[src/rtl/exc_ctrl.sv]
// Exception control stage for the single-cycle MIPS datapath: squashes faulting
// instructions, records EPC/Cause and redirects the PC. Optional EXC_EXT_INT_EN adds ext_int.
module exc_ctrl #(
    parameter int              PC_W        = 32,
    parameter logic [PC_W-1:0] VECTOR_ADDR = PC_W'(32'h0000_0180)
) (
    input  logic            clk,
    input  logic            rst,
    input  logic            cpu_int,
    input  logic            int_cause,
    input  logic [PC_W-1:0] pc,
    input  logic            eret,
`ifdef EXC_EXT_INT_EN
    input  logic            ext_int,
`endif
    output logic            flush,
    output logic            pc_redirect,
    output logic [PC_W-1:0] pc_target,
    output logic [PC_W-1:0] epc,
    output logic [4:0]      cause,
    output logic            in_handler,
    output logic            double_fault
);

    typedef enum logic [1:0] {
        ST_RUN     = 2'd0,
        ST_TAKE    = 2'd1,
        ST_HANDLER = 2'd2,
        ST_RETURN  = 2'd3
    } state_t;

    localparam logic [4:0] CAUSE_OV  = 5'd12;
    localparam logic [4:0] CAUSE_RI  = 5'd10;
    localparam logic [4:0] CAUSE_INT = 5'd0;

    state_t          state_q, state_d;
    logic [PC_W-1:0] epc_q, epc_d;
    logic [4:0]      cause_q, cause_d;
    logic            dfault_q, dfault_d;
    logic            in_handler_q, in_handler_d;
    logic            redirect_q, redirect_d;
    logic [PC_W-1:0] target_q, target_d;
    logic            flush_s;
    logic            ext_req_s;

`ifdef EXC_EXT_INT_EN
    logic ext_meta_q, ext_sync_q;

    // Two-flop synchronizer for the asynchronous interrupt level.
    always_ff @(posedge clk) begin
        if (rst) begin
            ext_meta_q <= 1'b0;
            ext_sync_q <= 1'b0;
        end else begin
            ext_meta_q <= ext_int;
            ext_sync_q <= ext_meta_q;
        end
    end

    assign ext_req_s = ext_sync_q;
`else
    assign ext_req_s = 1'b0;
`endif

    // Next-state, architectural record updates and squash decision.
    always_comb begin
        state_d  = state_q;
        epc_d    = epc_q;
        cause_d  = cause_q;
        dfault_d = dfault_q;
        flush_s  = 1'b0;
        case (state_q)
            ST_RUN: begin
                if (cpu_int) begin
                    flush_s = 1'b1;
                    epc_d   = pc;
                    cause_d = int_cause ? CAUSE_OV : CAUSE_RI;
                    state_d = ST_TAKE;
                end else if (ext_req_s) begin
                    flush_s = 1'b1;
                    epc_d   = pc;
                    cause_d = CAUSE_INT;
                    state_d = ST_TAKE;
                end else begin
                    state_d = ST_RUN;
                end
            end
            ST_TAKE: begin
                flush_s = 1'b1;
                state_d = ST_HANDLER;
            end
            ST_HANDLER: begin
                if (cpu_int) begin
                    flush_s  = 1'b1;
                    dfault_d = 1'b1;
                end else begin
                    flush_s = 1'b0;
                end
                if (eret) begin
                    state_d = ST_RETURN;
                end else begin
                    state_d = ST_HANDLER;
                end
            end
            ST_RETURN: begin
                state_d = ST_RUN;
            end
            default: begin
                state_d = ST_RUN;
            end
        endcase

        // Redirect/EXL outputs are registered from the state being entered.
        redirect_d   = (state_d == ST_TAKE) || (state_d == ST_RETURN);
        in_handler_d = (state_d == ST_TAKE) || (state_d == ST_HANDLER);
        case (state_d)
            ST_TAKE:   target_d = VECTOR_ADDR;
            ST_RETURN: target_d = epc_d + PC_W'(4);
            default:   target_d = '0;
        endcase
    end

    // State and registered output update.
    always_ff @(posedge clk) begin
        if (rst) begin
            state_q      <= ST_RUN;
            epc_q        <= '0;
            cause_q      <= 5'd0;
            dfault_q     <= 1'b0;
            in_handler_q <= 1'b0;
            redirect_q   <= 1'b0;
            target_q     <= '0;
        end else begin
            state_q      <= state_d;
            epc_q        <= epc_d;
            cause_q      <= cause_d;
            dfault_q     <= dfault_d;
            in_handler_q <= in_handler_d;
            redirect_q   <= redirect_d;
            target_q     <= target_d;
        end
    end

    assign flush        = flush_s & ~rst;
    assign pc_redirect  = redirect_q;
    assign pc_target    = target_q;
    assign epc          = epc_q;
    assign cause        = cause_q;
    assign in_handler   = in_handler_q;
    assign double_fault = dfault_q;

endmodule

[config.mk]
export PLATFORM = ihp-sg13g2
export DESIGN_NAME = exc_ctrl
export DESIGN_NICKNAME = d
export VERILOG_FILES = /design/src/rtl/exc_ctrl.sv
export SDC_FILE = /design/constraint.sdc
export NUM_CORES = 1
export LEC_CHECK = 0
export ABC_CLOCK_PERIOD_IN_PS = 3500
export BUFFER_PORTS_ARGS = -buffer_cell sg13g2_buf_1
export CAP_MARGIN = 15
export CELL_PAD_IN_SITES_DETAIL_PLACEMENT = 0
export CELL_PAD_IN_SITES_GLOBAL_PLACEMENT = 1
export CORE_UTILIZATION = 45
export DETAILED_ROUTE_END_ITERATION = 8
export PLACE_DENSITY_LB_ADDON = 0.3
export SLEW_MARGIN = 20
export SYNTH_ARGS = -nofsm -noshare
export SYNTH_HDL_FRONTEND = slang
export SYNTH_SLANG_ARGS = --single-unit
[constraint.sdc]
create_clock -name clk -period 3.5 [get_ports clk]
set_input_delay 0.7 -clock clk [delete_from_list [all_inputs] [get_ports clk]]
set_output_delay 0.7 -clock clk [all_outputs]
set_load 0.005 [all_outputs]
[ihp-sg13g2_excerpts/config.mk]
# From ihp-sg13g2/config.mk (excerpt)
# The design's config.mk overrides what is set with ?=.
export DONT_USE_CELLS += \
sg13g2_lgcp_1 \
sg13g2_sighold \
sg13g2_slgcp_1 \
sg13g2_dfrbp_2
export CORE_MARGIN ?= 17.5
export PLACE_DENSITY ?= 0.65
export MIN_ROUTING_LAYER    ?= Metal2
export MAX_ROUTING_LAYER    ?= Metal5
[ihp-sg13g2_excerpts/tech.lef]
# From ihp-sg13g2/lef/sg13g2_tech.lef (excerpt)
LAYER Metal2
  TYPE ROUTING ;
  DIRECTION VERTICAL ;
  PITCH 0.48 ;
  WIDTH 0.20 ;
END Metal2
LAYER Metal3
  TYPE ROUTING ;
  DIRECTION HORIZONTAL ;
  PITCH 0.42 ;
  WIDTH 0.20 ;
END Metal3
LAYER Metal4
  TYPE ROUTING ;
  DIRECTION VERTICAL ;
  PITCH 0.48 ;
  WIDTH 0.20 ;
END Metal4
LAYER Metal5
  TYPE ROUTING ;
  DIRECTION HORIZONTAL ;
  PITCH 0.42 ;
  WIDTH 0.20 ;
END Metal5
# From ihp-sg13g2/lef/sg13g2_stdcell.lef (excerpt)
SITE CoreSite
  CLASS CORE ;
  SIZE 0.48 BY 3.78 ;
END CoreSite
[ihp-sg13g2_excerpts/setRC.tcl]
# From ihp-sg13g2/setRC.tcl (excerpt)
# Resistance in kohm and capacitance in pF, per um of wire. Final timing uses extracted values instead.
set_layer_rc -layer Metal2 -resistance 2.53519E-03 -capacitance 1.69121E-04
set_layer_rc -layer Metal3 -resistance 1.54329E-03 -capacitance 1.82832E-04
set_layer_rc -layer Metal4 -resistance 6.31424E-04 -capacitance 1.66454E-04
set_layer_rc -layer Metal5 -resistance 6.84051E-04 -capacitance 8.57431E-05
set_wire_rc -signal -resistance 2.07259E-03 -capacitance 1.73072E-04
set_wire_rc -clock -resistance 2.48603E-03 -capacitance 1.44812E-04
[ihp-sg13g2_excerpts/cells.lib]
/* An excerpt, not the whole library; the values are those that the flow read. Cells: for some kinds
   of gate, the type with the most total area after synthesis of the first run. Some cells of the
   worst setup path after layout of the first run are included. Some of that path's arcs have their
   delay table, in full. Further tables are examples, with their first few index points only. Other
   cells, attributes and tables are omitted. */
/* ihp-sg13g2/lib/sg13g2_stdcell_typ_1p20V_25C.lib */
library (sg13g2_stdcell_typ_1p20V_25C) {
  delay_model : table_lookup;
  capacitive_load_unit (1,pf);
  leakage_power_unit : "1pW";
  time_unit : "1ns";
  voltage_unit : "1V";
  nom_temperature : 25;
  nom_voltage : 1.2;
  operating_conditions (sg13g2_stdcell_typ_1p20V_25C) {
    process : 1;
    temperature : 25;
    voltage : 1.2;
  }
  lu_table_template (TIMING_DELAY_7x7ds1) {
    variable_1 : input_net_transition;
    variable_2 : total_output_net_capacitance;
  }
  power_lut_template (passive_POWER_7x1ds1) {
    variable_1 : input_transition_time;
  }
  cell (sg13g2_a21oi_1) {
    area : 9.072;
    cell_leakage_power : 114.477;
    pin (Y) {
      direction : "output";
      function : "!((A1*A2)+B1)";
      max_capacitance : 0.3;
      timing () {
        related_pin : "A1";
        timing_sense : negative_unate;
        timing_type : combinational;
        cell_fall (TIMING_DELAY_7x7ds1) {
          index_1 ("0.0186, 0.0966, 0.174, 0.3294, 0.6408, 1.263, 2.5074");
          index_2 ("0.001, 0.0234, 0.039, 0.0648, 0.108, 0.18, 0.3");
          values ( \
            "0.0394872, 0.134277, 0.198303, 0.303911, 0.480465, 0.77393, 1.26324", \
            "0.0686326, 0.176287, 0.240891, 0.346468, 0.522885, 0.816986, 1.30587", \
            "0.0868663, 0.213236, 0.281434, 0.38842, 0.564757, 0.85844, 1.34795", \
            "0.112125, 0.271752, 0.351187, 0.467424, 0.647851, 0.941855, 1.43065", \
            "0.147382, 0.359059, 0.459309, 0.598676, 0.801644, 1.10879, 1.59943", \
            "0.194549, 0.483526, 0.615471, 0.796653, 1.04631, 1.40214, 1.92879", \
            "0.256659, 0.649864, 0.832757, 1.07519, 1.40579, 1.85542, 2.48437" \
          );
        }
      }
    }
    pin (A1) {
      direction : "input";
      capacitance : 0.00301392;
    }
    pin (A2) {
      direction : "input";
      capacitance : 0.00304949;
    }
    pin (B1) {
      direction : "input";
      capacitance : 0.00287829;
    }
  }
  cell (sg13g2_dfrbpq_1) {
    area : 48.9888;
    cell_leakage_power : 510.516;
    pin (Q) {
      direction : "output";
      function : "IQ";
      max_capacitance : 0.3;
    }
    pin (CLK) {
      direction : "input";
      capacitance : 0.00276968;
      internal_power () {
        rise_power (passive_POWER_7x1ds1) {
          index_1 ("0.0186, 0.0966");
          values ( \
            "0.0110468, 0.0106605" \
          );
        }
      }
    }
    pin (D) {
      direction : "input";
      capacitance : 0.00141962;
    }
    pin (RESET_B) {
      direction : "input";
      capacitance : 0.00508666;
    }
    ff (IQ,IQN) {
      clear : "RESET_B'";
      clocked_on : "CLK";
      next_state : "D";
    }
  }
  cell (sg13g2_mux2_1) {
    area : 18.144;
    cell_leakage_power : 246.339;
    pin (X) {
      direction : "output";
      function : "(!S*A0)+(S*A1)";
      max_capacitance : 0.3;
    }
    pin (A0) {
      direction : "input";
      capacitance : 0.00278055;
    }
    pin (A1) {
      direction : "input";
      capacitance : 0.00288461;
    }
    pin (S) {
      direction : "input";
      capacitance : 0.00505031;
    }
  }
  cell (sg13g2_nand2_2) {
    area : 10.8864;
    pin (Y) {
      direction : "output";
      function : "!(A*B)";
      max_capacitance : 0.6;
      timing () {
        related_pin : "A";
        timing_sense : negative_unate;
        timing_type : combinational;
        cell_rise (TIMING_DELAY_7x7ds1) {
          index_1 ("0.0186, 0.0966, 0.174, 0.3294, 0.6408, 1.263, 2.5074");
          index_2 ("0.001, 0.0468, 0.078, 0.1296, 0.216, 0.36, 0.6");
          values ( \
            "0.0204448, 0.0866931, 0.130066, 0.201709, 0.321519, 0.521535, 0.854174", \
            "0.0389719, 0.129352, 0.17423, 0.246253, 0.366263, 0.566894, 0.898911", \
            "0.0479238, 0.162963, 0.213153, 0.287989, 0.408361, 0.608127, 0.94122", \
            "0.0586559, 0.215349, 0.278572, 0.365618, 0.493871, 0.696396, 1.0294", \
            "0.0700427, 0.290943, 0.376267, 0.490198, 0.644725, 0.866484, 1.20814", \
            "0.0791267, 0.387389, 0.510154, 0.665455, 0.870482, 1.14542, 1.53377", \
            "0.0791996, 0.503868, 0.678895, 0.90381, 1.19155, 1.56492, 2.05927" \
          );
        }
      }
    }
    pin (A) {
      direction : "input";
      capacitance : 0.00559162;
    }
    pin (B) {
      direction : "input";
      capacitance : 0.00571313;
    }
  }
  cell (sg13g2_or3_1) {
    area : 12.7008;
    pin (X) {
      direction : "output";
      function : "(A+B+C)";
      max_capacitance : 0.3;
      timing () {
        related_pin : "B";
        timing_sense : positive_unate;
        timing_type : combinational;
        cell_fall (TIMING_DELAY_7x7ds1) {
          index_1 ("0.0186, 0.0966, 0.174, 0.3294, 0.6408, 1.263, 2.5074");
          index_2 ("0.001, 0.0234, 0.039, 0.0648, 0.108, 0.18, 0.3");
          values ( \
            "0.128107, 0.203094, 0.240933, 0.300179, 0.396809, 0.556906, 0.823261", \
            "0.156272, 0.231527, 0.269774, 0.328907, 0.425563, 0.585704, 0.852069", \
            "0.177169, 0.254006, 0.292505, 0.351961, 0.448708, 0.608977, 0.87564", \
            "0.209146, 0.28931, 0.328312, 0.388304, 0.485781, 0.645965, 0.91237", \
            "0.253286, 0.340232, 0.380473, 0.440705, 0.538595, 0.699444, 0.966367", \
            "0.31122, 0.411361, 0.453286, 0.516435, 0.613602, 0.774322, 1.04102", \
            "0.38955, 0.50993, 0.557556, 0.623937, 0.725409, 0.886033, 1.15326" \
          );
        }
      }
    }
    pin (A) {
      direction : "input";
      capacitance : 0.00259423;
    }
    pin (B) {
      direction : "input";
      capacitance : 0.00252763;
    }
    pin (C) {
      direction : "input";
      capacitance : 0.00240308;
    }
  }
}
After elaboration in Yosys (flattened, before gate mapping):

Index checks and enable logic that the tools add are counted.

* memory bits (writable): 0
* input port bits: 37
* word-level logic and storage cells: 32
* bits in latches: 0
* bits in registers: 74
* output and inout bits: 73
* ROM bits: 0
* memories: 0

* reduce and logical (&&, ||, !) cells: 6
* divide/modulo/power cells: 0
* mux-type cells: 10
* add/subtract/negate cells: 1
* bitwise gates (word level): 2
* eq/ne operators: 6
* $mul: 0
* magnitude comparators: 0
* shift-type cells: 0

Operators with widths (number)
* 2-to-1 mux 32 bit: 2
* case mux 32 bit (2 select lines): 1
* adder 32 x 3 -> 32 bit (second input constant): 1
* equality test 2 bit (second input constant): 4
* case mux 2 bit (4 select lines): 1
* 2-to-1 mux 5 bit: 1
* equality test 2 x 1 -> 1 bit (second input constant): 2
* AND reduction 2 bit: 2
* 2-to-1 mux 1 bit: 3
* 2-to-1 mux 3 bit: 1
* zero test 2 bit: 1
* logical OR 1 bit: 2
* case mux 1 bit (2 select lines): 1
* OR reduction 2 bit: 1
* bitwise AND 1 bit: 1
* inverter 1 bit: 1

Longest topological paths before layout:

Gate-level depths: netlist of the first run.

* word-level depth: 4
* depth in mapped cells: 9
* depth with buffers taken out: 6

Least setup slack after synthesis of the first run:

Ideal clock, no wire load.

* path type: in2reg
* start: in cpu_int
* end: reg target_q[23] (netlist: pc_target[23])
* setup slack: 1637 ps
* path buffers: 3
* cell stages on the path: 8
* data required time: 3372 ps
* data arrival time: 1735 ps
* cell sequence: buf_2 nand2b_2 nor2_2 buf_2 buf_2 mux2_1 or4_1 o21ai_1

* longest elaborated chain between the ends: 4
* elaborated cells between the ends (all ways): 8

RTL lines
* start, declared: RTL line 9 `input logic cpu_int,`
* 2-to-1 mux 32 bit or 2-to-1 mux 1 bit (tied branches): RTL line 74 `if (cpu_int) begin`
* 2-to-1 mux 32 bit or case mux 2 bit (4 select lines) (tied branches): RTL line 72 `case (state_q)`
* adder 32 x 3 -> 32 bit, or another cell as far along: RTL line 118 `ST_RETURN: target_d = epc_d + PC_W'(4);`
* case mux 32 bit (2 select lines) (*): RTL line 116 `case (state_d)`
* end signal, assigned: RTL line 140 `target_q <= target_d;`
* end, declared: RTL line 42 `logic [PC_W-1:0] target_q, target_d;`

Mark *: on every way between the ends. The rest lies on a longest branch, timed or not.
A chain may end at the register's enable or synchronous reset.

Worst setup path in the final report of the first run:

* start: in cpu_int
* end: reg target_q[21] (netlist: pc_target[21])

The elaborated chain is that of the path after synthesis.

Use of the excerpt's cells after synthesis of the first run:

Cells by type
* dfrbpq_1: number 71, area of all instances 3478.2 um^2
* mux2_1: number 27, area of all instances 489.9 um^2
* a21oi_1: number 32, area of all instances 290.3 um^2
* or3_1: number 6, area of all instances 76.2 um^2
* nand2_2: number 1, area of all instances 10.9 um^2
* other types (26): number 218, area of all instances 2046.6 um^2
* total: number 355, area of all instances 6392.1 um^2

Slew, load and delay along the final worst setup path of the first run:

With extracted wires. A load is pins plus wire; the timer also models wire resistance, so a delay can differ from the table's value at that load.

* path type: in2reg
* input arrival: 0.7000 ns

Arc by arc
* buf_1: arc A->X, edge in and out fall->fall, wire delay to the input 0.0001 ns, slew at the input 0.0002 ns, load 0.0098 pF, cell delay 0.0664 ns
* buf_1: arc A->X, edge in and out fall->fall, wire delay to the input 0.0001 ns, slew at the input 0.0384 ns, load 0.0374 pF, cell delay 0.1477 ns
* nand2_2: arc A->Y, edge in and out fall->rise, wire delay to the input 0.0003 ns, slew at the input 0.1209 ns, load 0.0394 pF, cell delay 0.1237 ns
* buf_1: arc A->X, edge in and out rise->rise, wire delay to the input 0.0000 ns, slew at the input 0.1079 ns, load 0.0455 pF, cell delay 0.2135 ns
* a21oi_1: arc A1->Y, edge in and out rise->fall, wire delay to the input 0.0013 ns, slew at the input 0.1902 ns, load 0.0222 pF, cell delay 0.2125 ns
* or3_1: arc B->X, edge in and out fall->fall, wire delay to the input 0.0002 ns, slew at the input 0.1721 ns, load 0.0342 pF, cell delay 0.2798 ns
* buf_1: arc A->X, edge in and out fall->fall, wire delay to the input 0.0004 ns, slew at the input 0.1253 ns, load 0.0329 pF, cell delay 0.1711 ns
* or4_1: arc B->X, edge in and out fall->fall, wire delay to the input 0.0004 ns, slew at the input 0.1079 ns, load 0.0044 pF, cell delay 0.2240 ns
* o21ai_1: arc B1->Y, edge in and out fall->rise, wire delay to the input 0.0000 ns, slew at the input 0.0457 ns, load 0.0037 pF, cell delay 0.0446 ns

* data arrival time: 2.1861 ns
* data required time: 3.6934 ns
* setup slack: 1.5073 ns

==> impl_metrics.py, run 1 <==
metrics = {
    "run_status": {
        "status": "complete, but fails checks",
        "violations": "max-fanout violations",
    },
    "synth": {
        "synth.cell_area_sq_um": 6392,
        "yosys.area.top_type": "dfrbpq_1",
        "ys_ff_latch": 71,
        "synthCells": 355,
        "ys_warn_count": 1,
        "synth.most_common_cell": "dfrbpq_1",
        "yosysTopAreaCellShare_pct": 54.41,
        "netlist_top_cells_count": "71 x dfrbpq_1, 33 x nand2_1, 33 x nor2_1",
        "ys_top_cells_by_area": "dfrbpq_1 54%, mux2_1 7.7%, a21oi_1 4.5%",
        "syn_avg_cell_area_sq_um": 18.01,
        "ys.flop_type": "dfrbpq_1",
        "ys_seq_area_share_pct": 54.41,
        "synth_cell_types": 31,
    },
    "place": {
        "place_ws_ns": 1.179,
        "port_buffers": 107,
        "numPlacedInstances": 535,
        "place_hpwl_mm": 10.68,
        "place_congestion": 0.5173,
    },
    "clocking": {
        "cts_resized": 0,
        "cts_made_buffers": 17,
        "clk_path_buf_depth": 2,
        "postCtsSetupBuffers": 0,
        "clk_latency_ns": 0.33,
        "cts_max_level": 4,
        "cts-root-buf": "buf_4",
        "cts_sinks": 71,
        "path_clk_slew_ns": 0.03,
        "tritoncts": "built",
        "postCtsHoldBufs": 0,
    },
    "sta": {
        "rsz0062_at_grt": "false",
        "fin_setup_tns_ns": 0,
        "fmax_mhz": 501.8,
        "fin_ws_ns": 1.507,
        "drv_fanout": 1,
        "drv_slew": 0,
        "worstMarginPinSlew_ns": 0.4976,
        "finalSetupViolCount": 0,
        "period_share_pct": 56.93,
        "period_minus_slack_ns": 1.993,
        "hold_violations": 0,
        "finClkSkew_ns": 0.007491,
        "slew_headroom_pct": 80.16,
    },
    "power_and_ir_drop": {
        "power_density_nw_per_um2": 236.5,
        "switching_share_pct": 17.72,
        "power.leakage_nw": 394.3,
        "power.clock.fraction_pct": 30.2,
        "power_frac_seq_pct": 60.8,
        "p_int_mw": 1.574,
        "vdd_drop_max_mv": 2.547,
        "power_switching_mw": 0.3391,
        "combPwrFrac_pct": 9.0,
    },
    "floorplan": {
        "start_util_pct": 46.01,
        "taps": 0,
        "die_w_um": 154.2,
        "core-area_sq_um": 13890,
        "fp.dieArea_sq_um": 23770,
        "die_h_um": 154.2,
        "io_pins": 110,
        "num_rows": 31,
    },
    "drt": {
        "drt-pass1-iter-count": 4,
        "drc": 0,
        "avgRoutedWirePerCell_um": 23.49,
        "postRouteAntennaNets": 0,
        "drt_wl_total_mm": 13.18,
        "vias_per_cell": 5.178,
        "drt_iter0_markers": 170,
        "vias": 2905,
    },
    "min_path": {
        "hp-class": "flop to flop",
        "hold_path.startpoint": "double_fault",
    },
    "cells_and_area": {
        "diodes": 0,
        "drive_above_1_share_pct": 3.922,
        "final_core_utilization_pct": 58.25,
        "nets": 591,
        "fin_cells": 561,
        "syn_to_final_growth_pct": 26.60,
    },
    "setup_path": {
        "cp_common_cell": "buf_1",
        "startpoint_type": "input port",
        "crit_chain": "buf_1 > buf_1 > nand2_2 > buf_1 > a21oi_1 > or3_1 > buf_1 > or4_1 > o21ai_1",
        "critical_path_class": "input port to flop",
        "r2r_start": "state_q[1]",
        "crit_path_end_kind": "flop",
        "slowest_delay_ns": 0.28,
        "slowest_stage": "or3_1",
        "arrival_ns": 2.19,
        "startpoint": "cpu_int",
        "cp_max_fo": 8,
        "cp.required_ns": 3.69,
    },
    "grt": {
        "grt_pass1_wl_mm": 20.70,
        "antenna_found_initial": 0,
        "grt_max_degree": 17,
        "overflow": 0,
        "grt_use_total_pct": 7.833,
        "grt_pass1_vias": 3094,
    },
    "flow_run": {
        "maxCapViolCount": 0,
    },
}
==> layout make-up <==
| class | count | area [sq um] |
|---|---|---|
| Timing Repair Buffer | 129 | 936.2 |
| Multi-Input combinational cell | 258 | 2685 |
| Sequential cell | 71 | 3478 |
| Tie cell | 73 | 529.8 |
| Fill cell | 771 | 5801 |
| Inverter | 4 | 21.77 |
| Clock buffer | 17 | 391.9 |
| Clock inverter | 9 | 48.99 |
==> flip-flops by register name, summed over array words and instances (netlist names) <==
name and cells:
state_q 2, double_fault 1, epc 32, in_handler 1, pc_target 32, cause 3
==> worst paths after layout <==
kind | to | slack (ns) | cells past startpoint
max | pc_target[21] | 1.51 | 9
min | double_fault | 0.30 | 2
max reg2reg | pc_target[21] | 1.63 | 9
min reg2reg | double_fault | 0.30 | 2
==> layout by cell type (no fill, tap or decap), types with 3 or more instances in the layout <==
| cell type | count |
|---|---|
| mux2_1 | 27 |
| tiehi | 71 |
| or3_1 | 6 |
| buf_1 | 129 |
| buf_8 | 16 |
| nand4_1 | 7 |
| nand3_1 | 5 |
| inv_1 | 13 |
| and2_1 | 15 |
| dfrbpq_1 | 71 |
| o21ai_1 | 18 |
| and4_1 | 5 |
| a21oi_1 | 32 |
| nor2b_1 | 24 |
| nand2_1 | 33 |
| nor2_1 | 33 |
| xnor2_1 | 12 |
| nand2b_1 | 3 |
| xor2_1 | 5 |
| nor4_1 | 5 |
| nor3_1 | 14 |
| and3_1 | 6 |
==> through the flow <==
step,cell area [sq um],hold slack [ns],power (mW)
after floorplan,6907,0.2693,1.285
after global placement,7651,0.2844,1.344
after detailed placement,7651,0.2932,1.346
after CTS,8092,0.3029,1.928
after global routing,8092,0.3215,1.989
final,8092,0.2981,1.914
==> power groups by stage <==
stage	combinational (mW)	sequential, mW	clock [mW]
2_1_floorplan	0.115	1.17	0
4_1_cts	0.173	1.16	0.592
3_3_place_gp	0.170	1.17	0
3_5_place_dp	0.172	1.17	0
6_report	0.172	1.16	0.578
5_1_grt	0.194	1.17	0.630
==> cells by family (layout without fill, tap and decap cells) <==
logic type,after synthesis,in the layout,share of synthesized area (%)
AO/OA/AOI/OAI,51,51,7.266
XOR/XNOR,17,17,3.860
buffers and inverters,24,159,3.349
flip-flops,71,71,54.41
multiplexers,28,28,7.976
other,2,73,0.2271
AND/OR/NAND/NOR,162,162,22.91
==> routing by layer <==
| layer | share of wire [%] | global-route usage (%) | wire (um) |
|---|---|---|---|
| Metal4 | 2.6 | 0.3271 | 343 |
| Metal3 | 44 | 12.38 | 5845 |
| Metal2 | 53 | 19.47 | 6978 |
| Metal5 | 0.068 | 0 | 9 |
==> worst max-delay path: cells and delay by family <==
kind                   cells  cell delay (ns)
AO/OA/AOI/OAI              2             0.25
buffers and inverters      4             0.60
AND/OR/NAND/NOR            3             0.62
(Power assumes the default switching activity.)
==> run 2, diff against run 1 <==
--- a/config.mk
+++ b/config.mk
@@ -5,12 +5,12 @@
 export SDC_FILE = /design/constraint.sdc
 export NUM_CORES = 1
 export LEC_CHECK = 0
-export ABC_CLOCK_PERIOD_IN_PS = 3500
+export ABC_CLOCK_PERIOD_IN_PS = 1800
 export BUFFER_PORTS_ARGS = -buffer_cell sg13g2_buf_1
 export CAP_MARGIN = 15
 export CELL_PAD_IN_SITES_DETAIL_PLACEMENT = 0
 export CELL_PAD_IN_SITES_GLOBAL_PLACEMENT = 1
-export CORE_UTILIZATION = 45
+export CORE_UTILIZATION = 38
 export DETAILED_ROUTE_END_ITERATION = 8
 export PLACE_DENSITY_LB_ADDON = 0.3
 export SLEW_MARGIN = 20
==> constraint.sdc (replaced) <==
create_clock -name clk -period 1.8 [get_ports clk]
set_input_delay 0.36 -clock clk [delete_from_list [all_inputs] [get_ports clk]]
set_output_delay 0.36 -clock clk [all_outputs]
set_load 0.005 [all_outputs]
==> run 2 against run 1 <==
  * The flow still finishes with violations (max-fanout violations)
  * Clock-buffer cell count unchanged
  * Critical endpoint is now pc_target[25]
  * Sequential cell count is the same
  * Utilization decreased by 7.3 points
  * Highest routed layer is now Metal4
  * Critical path depth shrank 2
  * Largest cell class unchanged
  * Non-clock buffer count up 12
  * Clock power rose by 96%
==> impl_metrics.py, run 2 (same netlist as run 1, synthesis figures left out) <==
metrics = {
    "run_status": {
        "status": "complete, but fails checks",
        "violations": "max-fanout violations",
    },
    "setup_path": {
        "slowest_stage": "or3_1",
        "cp.required_ns": 2.00,
        "arrival_ns": 1.77,
        "crit_chain": "and4_1 > and4_1 > a21oi_1 > or3_1 > buf_1 > or3_1 > a21oi_1",
        "startpoint": "epc[2]",
        "reg2reg_depth": 7,
        "path_buf_inv": 1,
        "critical_path_class": "flop to flop",
        "slowest_delay_ns": 0.26,
        "r2r_start": "epc[2]",
        "crit_path_end_kind": "flop",
        "startpoint_type": "flop",
        "path_delay_family": "simple AND/OR/NAND/NOR gates",
        "cp_max_fo": 8,
        "worst-path-stages": 7,
        "r2r_slack_ns": 0.23,
        "r2r-end": "pc_target[25]",
        "endpoint": "pc_target[25]",
    },
    "power_and_ir_drop": {
        "power_frac_seq_pct": 60.5,
        "switching_share_pct": 17.84,
        "combPwrFrac_pct": 9.4,
        "power.clock.fraction_pct": 30.1,
        "power_switching_mw": 0.6672,
        "power.leakage_nw": 524.1,
        "p_int_mw": 3.072,
        "power_density_nw_per_um2": 455.5,
        "vdd_drop_max_mv": 7.215,
    },
    "clocking": {
        "cts_resized": 0,
        "path_clk_slew_ns": 0.03,
        "cts-root-buf": "buf_4",
        "postCtsHoldBufs": 0,
        "tritoncts": "built",
        "postCtsSetupBuffers": 0,
        "cts_max_level": 4,
        "cts_sinks": 71,
        "cts_made_buffers": 17,
        "clk_latency_ns": 0.33,
        "clk_path_buf_depth": 2,
    },
    "sta": {
        "worstMarginPinSlew_ns": 0.3675,
        "finalSetupViolCount": 0,
        "drv_slew": 0,
        "hold_violations": 0,
        "period_share_pct": 87.33,
        "drv_fanout": 1,
        "slew_headroom_pct": 85.34,
        "fmax_mhz": 636.2,
        "rsz0062_at_grt": "false",
        "finClkSkew_ns": 0.005772,
        "period_minus_slack_ns": 1.572,
        "fin_setup_tns_ns": 0,
        "hold_ws_ns": 0.2114,
    },
    "floorplan": {
        "die_w_um": 164.7,
        "die_h_um": 164.7,
        "taps": 0,
        "fp.dieArea_sq_um": 27120,
        "io_pins": 110,
        "num_rows": 33,
        "core-area_sq_um": 16110,
        "start_util_pct": 39.69,
    },
    "cells_and_area": {
        "layout_common_cells": "135 x buf_1, 71 x dfrbpq_1, 71 x tiehi",
        "final_common_cell": "buf_1",
        "drive_above_1_share_pct": 4.887,
        "diodes": 0,
        "syn_to_final_growth_pct": 28.44,
        "nets": 603,
    },
    "drt": {
        "postRouteAntennaNets": 0,
        "drt-pass1-iter-count": 4,
        "vias_per_cell": 5.227,
        "vias": 2995,
        "drt_iter0_markers": 180,
        "metal2_length_mm": 7.383,
        "metal3_wirelength_mm": 6.177,
        "wl_metal4_um": 314,
        "avgRoutedWirePerCell_um": 24.22,
        "drc": 0,
        "drt_wl_total_mm": 13.88,
    },
    "min_path": {
        "min_path_cells": 3,
        "hp-class": "input port to flop",
    },
    "grt": {
        "grt_pass1_wl_mm": 21.46,
        "grt_use_total_pct": 7.229,
        "grt_pass1_vias": 3150,
        "metal3_usage_pct": 11.42,
        "gr-usage-metal4_pct": 0.1014,
        "overflow": 0,
        "grt_max_degree": 17,
        "grtUsagemetal2_pct": 18.10,
        "antenna_found_initial": 0,
        "grt_busiest_layer": "Metal2",
    },
    "place": {
        "place_hpwl_mm": 11.38,
        "port_buffers": 107,
        "place_congestion": 0.5117,
    },
    "flow_run": {
        "maxCapViolCount": 0,
    },
}
[run 2: cell types whose count changed in the layout (fill, tap and decap cells not counted), sizes merged]
cell	change
buf	+12
[run 2: power groups by stage]
stage / Clock (mW) / Sequential [mW] / Combinational, mW
after floorplan: 0 / 2.28 / 0.223
after global placement: 0 / 2.28 / 0.351
after detailed placement: 0 / 2.28 / 0.353
after CTS: 1.16 / 2.26 / 0.356
after global routing: 1.23 / 2.27 / 0.396
final: 1.13 / 2.26 / 0.352
[run 2: cell type report]
cell class,instances,area [sq um]
tie,73,529.8
inverter,4,21.77
clock buffer,17,391.9
sequential,71,3478
fill,946,7896
multi-input combinational,258,2685
timing repair buffer,141,1054
clock inverter,9,48.99
[run 2: worst min-delay path by stage]
stage	start	end	slack, ns
2_1_floorplan	double_fault	double_fault	0.27
3_3_place_gp	double_fault	double_fault	0.27
3_5_place_dp	double_fault	double_fault	0.27
4_1_cts	pc[8]	epc[8]	0.20
5_1_grt	pc[8]	epc[8]	0.18
6_report	pc[8]	epc[8]	0.21
[run 2: layer usage]
metal,up-vias,share of wire [%]
Metal1,1624,-
Metal2,1316,53
Metal3,55,45
Metal4,0,2.3
Metal5,-,0
[run 2: stage by stage]
step / setup WS, ns / area, sq um / utilization, % / power [mW] / instances
2_1_floorplan: 0.2771 / 6907 / - / 2.499 / 426
3_3_place_gp: 0.1269 / 7769 / 48.24 / 2.634 / 547
3_5_place_dp: 0.08858 / 7769 / 48.24 / 2.638 / 547
4_1_cts: 0.2424 / 8210 / 50.97 / 3.782 / 573
5_1_grt: 0.1315 / 8210 / 50.97 / 3.895 / 573
6_report: 0.2281 / 8210 / 50.97 / 3.740 / 573
[run 2: worst reg2reg max path, stage delays in order, from the launching register on]
cell and delay (ns):
dfrbpq_1 0.24, and4_1 0.25, and4_1 0.19, a21oi_1 0.10, or3_1 0.26, buf_1 0.17
or3_1 0.17, a21oi_1 0.07
==> run 3, diff against run 2 <==
--- a/config.mk
+++ b/config.mk
@@ -12,6 +12,7 @@
 export CELL_PAD_IN_SITES_GLOBAL_PLACEMENT = 1
 export CORE_UTILIZATION = 38
 export DETAILED_ROUTE_END_ITERATION = 8
+export MAX_ROUTING_LAYER = Metal4
 export PLACE_DENSITY_LB_ADDON = 0.3
 export SLEW_MARGIN = 20
 export SYNTH_ARGS = -nofsm -noshare
==> run 3 against run 2 <==
  * The flow still finishes with violations (max-fanout violations)
  * Register-to-register slack about the same
  * Clock skew up 0.00076 ns
  * Clock-buffer cell count unchanged
  * Final cell count unchanged
  * Largest power group unchanged
  * Hold slack worse by 0.0044 ns
  * Total power about the same
  * Highest routed layer unchanged
  * Sequential power about the same
  * Critical path type unchanged
  * Worst setup slack worse by 0.00095 ns
==> impl_metrics.py, run 3 (same netlist as run 1, synthesis figures left out) <==
metrics = {
    "run_status": {
        "status": "complete, but fails checks",
        "violations": "max-fanout violations",
    },
    "min_path": {
        "hold_path_end": "epc[8]",
        "hold_path.startpoint": "pc[8]",
        "min_path_cells": 3,
        "hp-class": "input port to flop",
    },
    "cells_and_area": {
        "syn_to_final_growth_pct": 28.44,
        "layout_common_cells": "135 x buf_1, 71 x dfrbpq_1, 71 x tiehi",
        "num-fill-cells": 946,
        "nets": 603,
        "final_common_cell": "buf_1",
        "fin_area_sq_um": 8210,
        "diodes": 0,
        "drive_above_1_share_pct": 4.887,
    },
    "clocking": {
        "postCtsSetupBuffers": 0,
        "cts_resized": 0,
        "clk_path_buf_depth": 2,
        "tritoncts": "built",
        "cts_sinks": 71,
        "path_clk_slew_ns": 0.03,
        "cts_made_buffers": 17,
        "clk_latency_ns": 0.34,
        "cts-root-buf": "buf_4",
        "cts_max_level": 4,
        "postCtsHoldBufs": 0,
    },
    "drt": {
        "drt_iter0_markers": 199,
        "vias": 3001,
        "postRouteAntennaNets": 0,
        "vias_per_cell": 5.237,
        "drc": 0,
        "avgRoutedWirePerCell_um": 24.30,
        "drt_wl_total_mm": 13.92,
        "metal2_length_mm": 7.413,
        "metal3_wirelength_mm": 6.166,
        "wl_metal4_um": 343,
        "drt-pass1-iter-count": 4,
    },
    "sta": {
        "fin_ws_ns": 0.2272,
        "fin_setup_tns_ns": 0,
        "hold_violations": 0,
        "worstMarginPinSlew_ns": 0.3805,
        "finalSetupViolCount": 0,
        "period_share_pct": 87.38,
        "fmax_mhz": 635.8,
        "drv_fanout": 1,
        "period_minus_slack_ns": 1.573,
        "finClkSkew_ns": 0.006529,
        "slew_headroom_pct": 84.83,
        "hold_ws_ns": 0.2070,
        "rsz0062_at_grt": "false",
        "drv_slew": 0,
    },
    "setup_path": {
        "startpoint": "epc[2]",
        "r2r-end": "pc_target[25]",
        "reg2reg_depth": 7,
        "crit_path_end_kind": "flop",
        "cp.required_ns": 2.00,
        "startpoint_type": "flop",
        "critical_path_class": "flop to flop",
        "cp_max_fo": 8,
        "r2r_slack_ns": 0.23,
        "arrival_ns": 1.78,
        "r2r_start": "epc[2]",
    },
    "place": {
        "port_buffers": 107,
        "place_ws_ns": 0.08858,
        "placed_area_sq_um": 7769,
        "place_hpwl_mm": 11.38,
        "place_congestion": 0.6355,
    },
    "floorplan": {
        "num_rows": 33,
        "die_h_um": 164.7,
        "taps": 0,
        "die_w_um": 164.7,
        "core-area_sq_um": 16110,
        "fp.dieArea_sq_um": 27120,
        "start_util_pct": 39.69,
        "io_pins": 110,
    },
    "grt": {
        "grt_max_degree": 17,
        "grt_use_total_pct": 9.985,
        "overflow": 0,
        "grt_pass1_wl_mm": 21.48,
        "grt_pass1_vias": 3170,
        "antenna_found_initial": 0,
    },
    "power_and_ir_drop": {
        "vdd_drop_max_mv": 7.167,
        "power.leakage_nw": 524.1,
        "power_density_nw_per_um2": 455.9,
    },
    "flow_run": {
        "maxCapViolCount": 0,
    },
}
-- run 3: per-layer routing --
metal	part of all wire, %	global-route usage, %
Metal3	44	11.50
Metal2	53	17.91
Metal5	0	-
Metal4	2.5	0.1014
-- run 3: final cells by class --
class | instances | area (sq um) | area share, %
sequential | 71 | 3478 | 42.36
multi-input combinational | 258 | 2685 | 32.71
timing repair buffer | 141 | 1054 | 12.84
tie | 73 | 529.8 | 6.453
clock buffer | 17 | 391.9 | 4.773
clock inverter | 9 | 48.99 | 0.5967
inverter | 4 | 21.77 | 0.2652
-- run 3: worst max-delay path by stage --
stage	to	slack, ns	depth (start not counted)
floorplan	pc_target[23]	0.28	8
global placement	pc_target[28]	0.13	8
detailed placement	pc_target[25]	0.09	8
CTS	pc_target[25]	0.24	7
global route	pc_target[25]	0.13	7
finish	pc_target[25]	0.23	7
-- run 3: critical path, stage by stage (launching register included) --
cell and delay [ns]:
dfrbpq_1 0.24, and4_1 0.25, and4_1 0.19, a21oi_1 0.10
or3_1 0.26, buf_1 0.17, or3_1 0.17, a21oi_1 0.07
-- run 3: power breakdown --
part,internal (mW),switching [mW],total [mW]
Combinational,0.162,0.190,0.352
Sequential,2.23,0.0363,2.26
Clock,0.684,0.444,1.13
-- run 3: per-stage QoR --
step	total power, mW	std cells	utilization [%]
6_report	3.743	573	50.97
5_1_grt	3.893	573	50.97
4_1_cts	3.782	573	50.97
3_5_place_dp	2.638	547	48.24
3_3_place_gp	2.634	547	48.24
2_1_floorplan	2.499	426	-
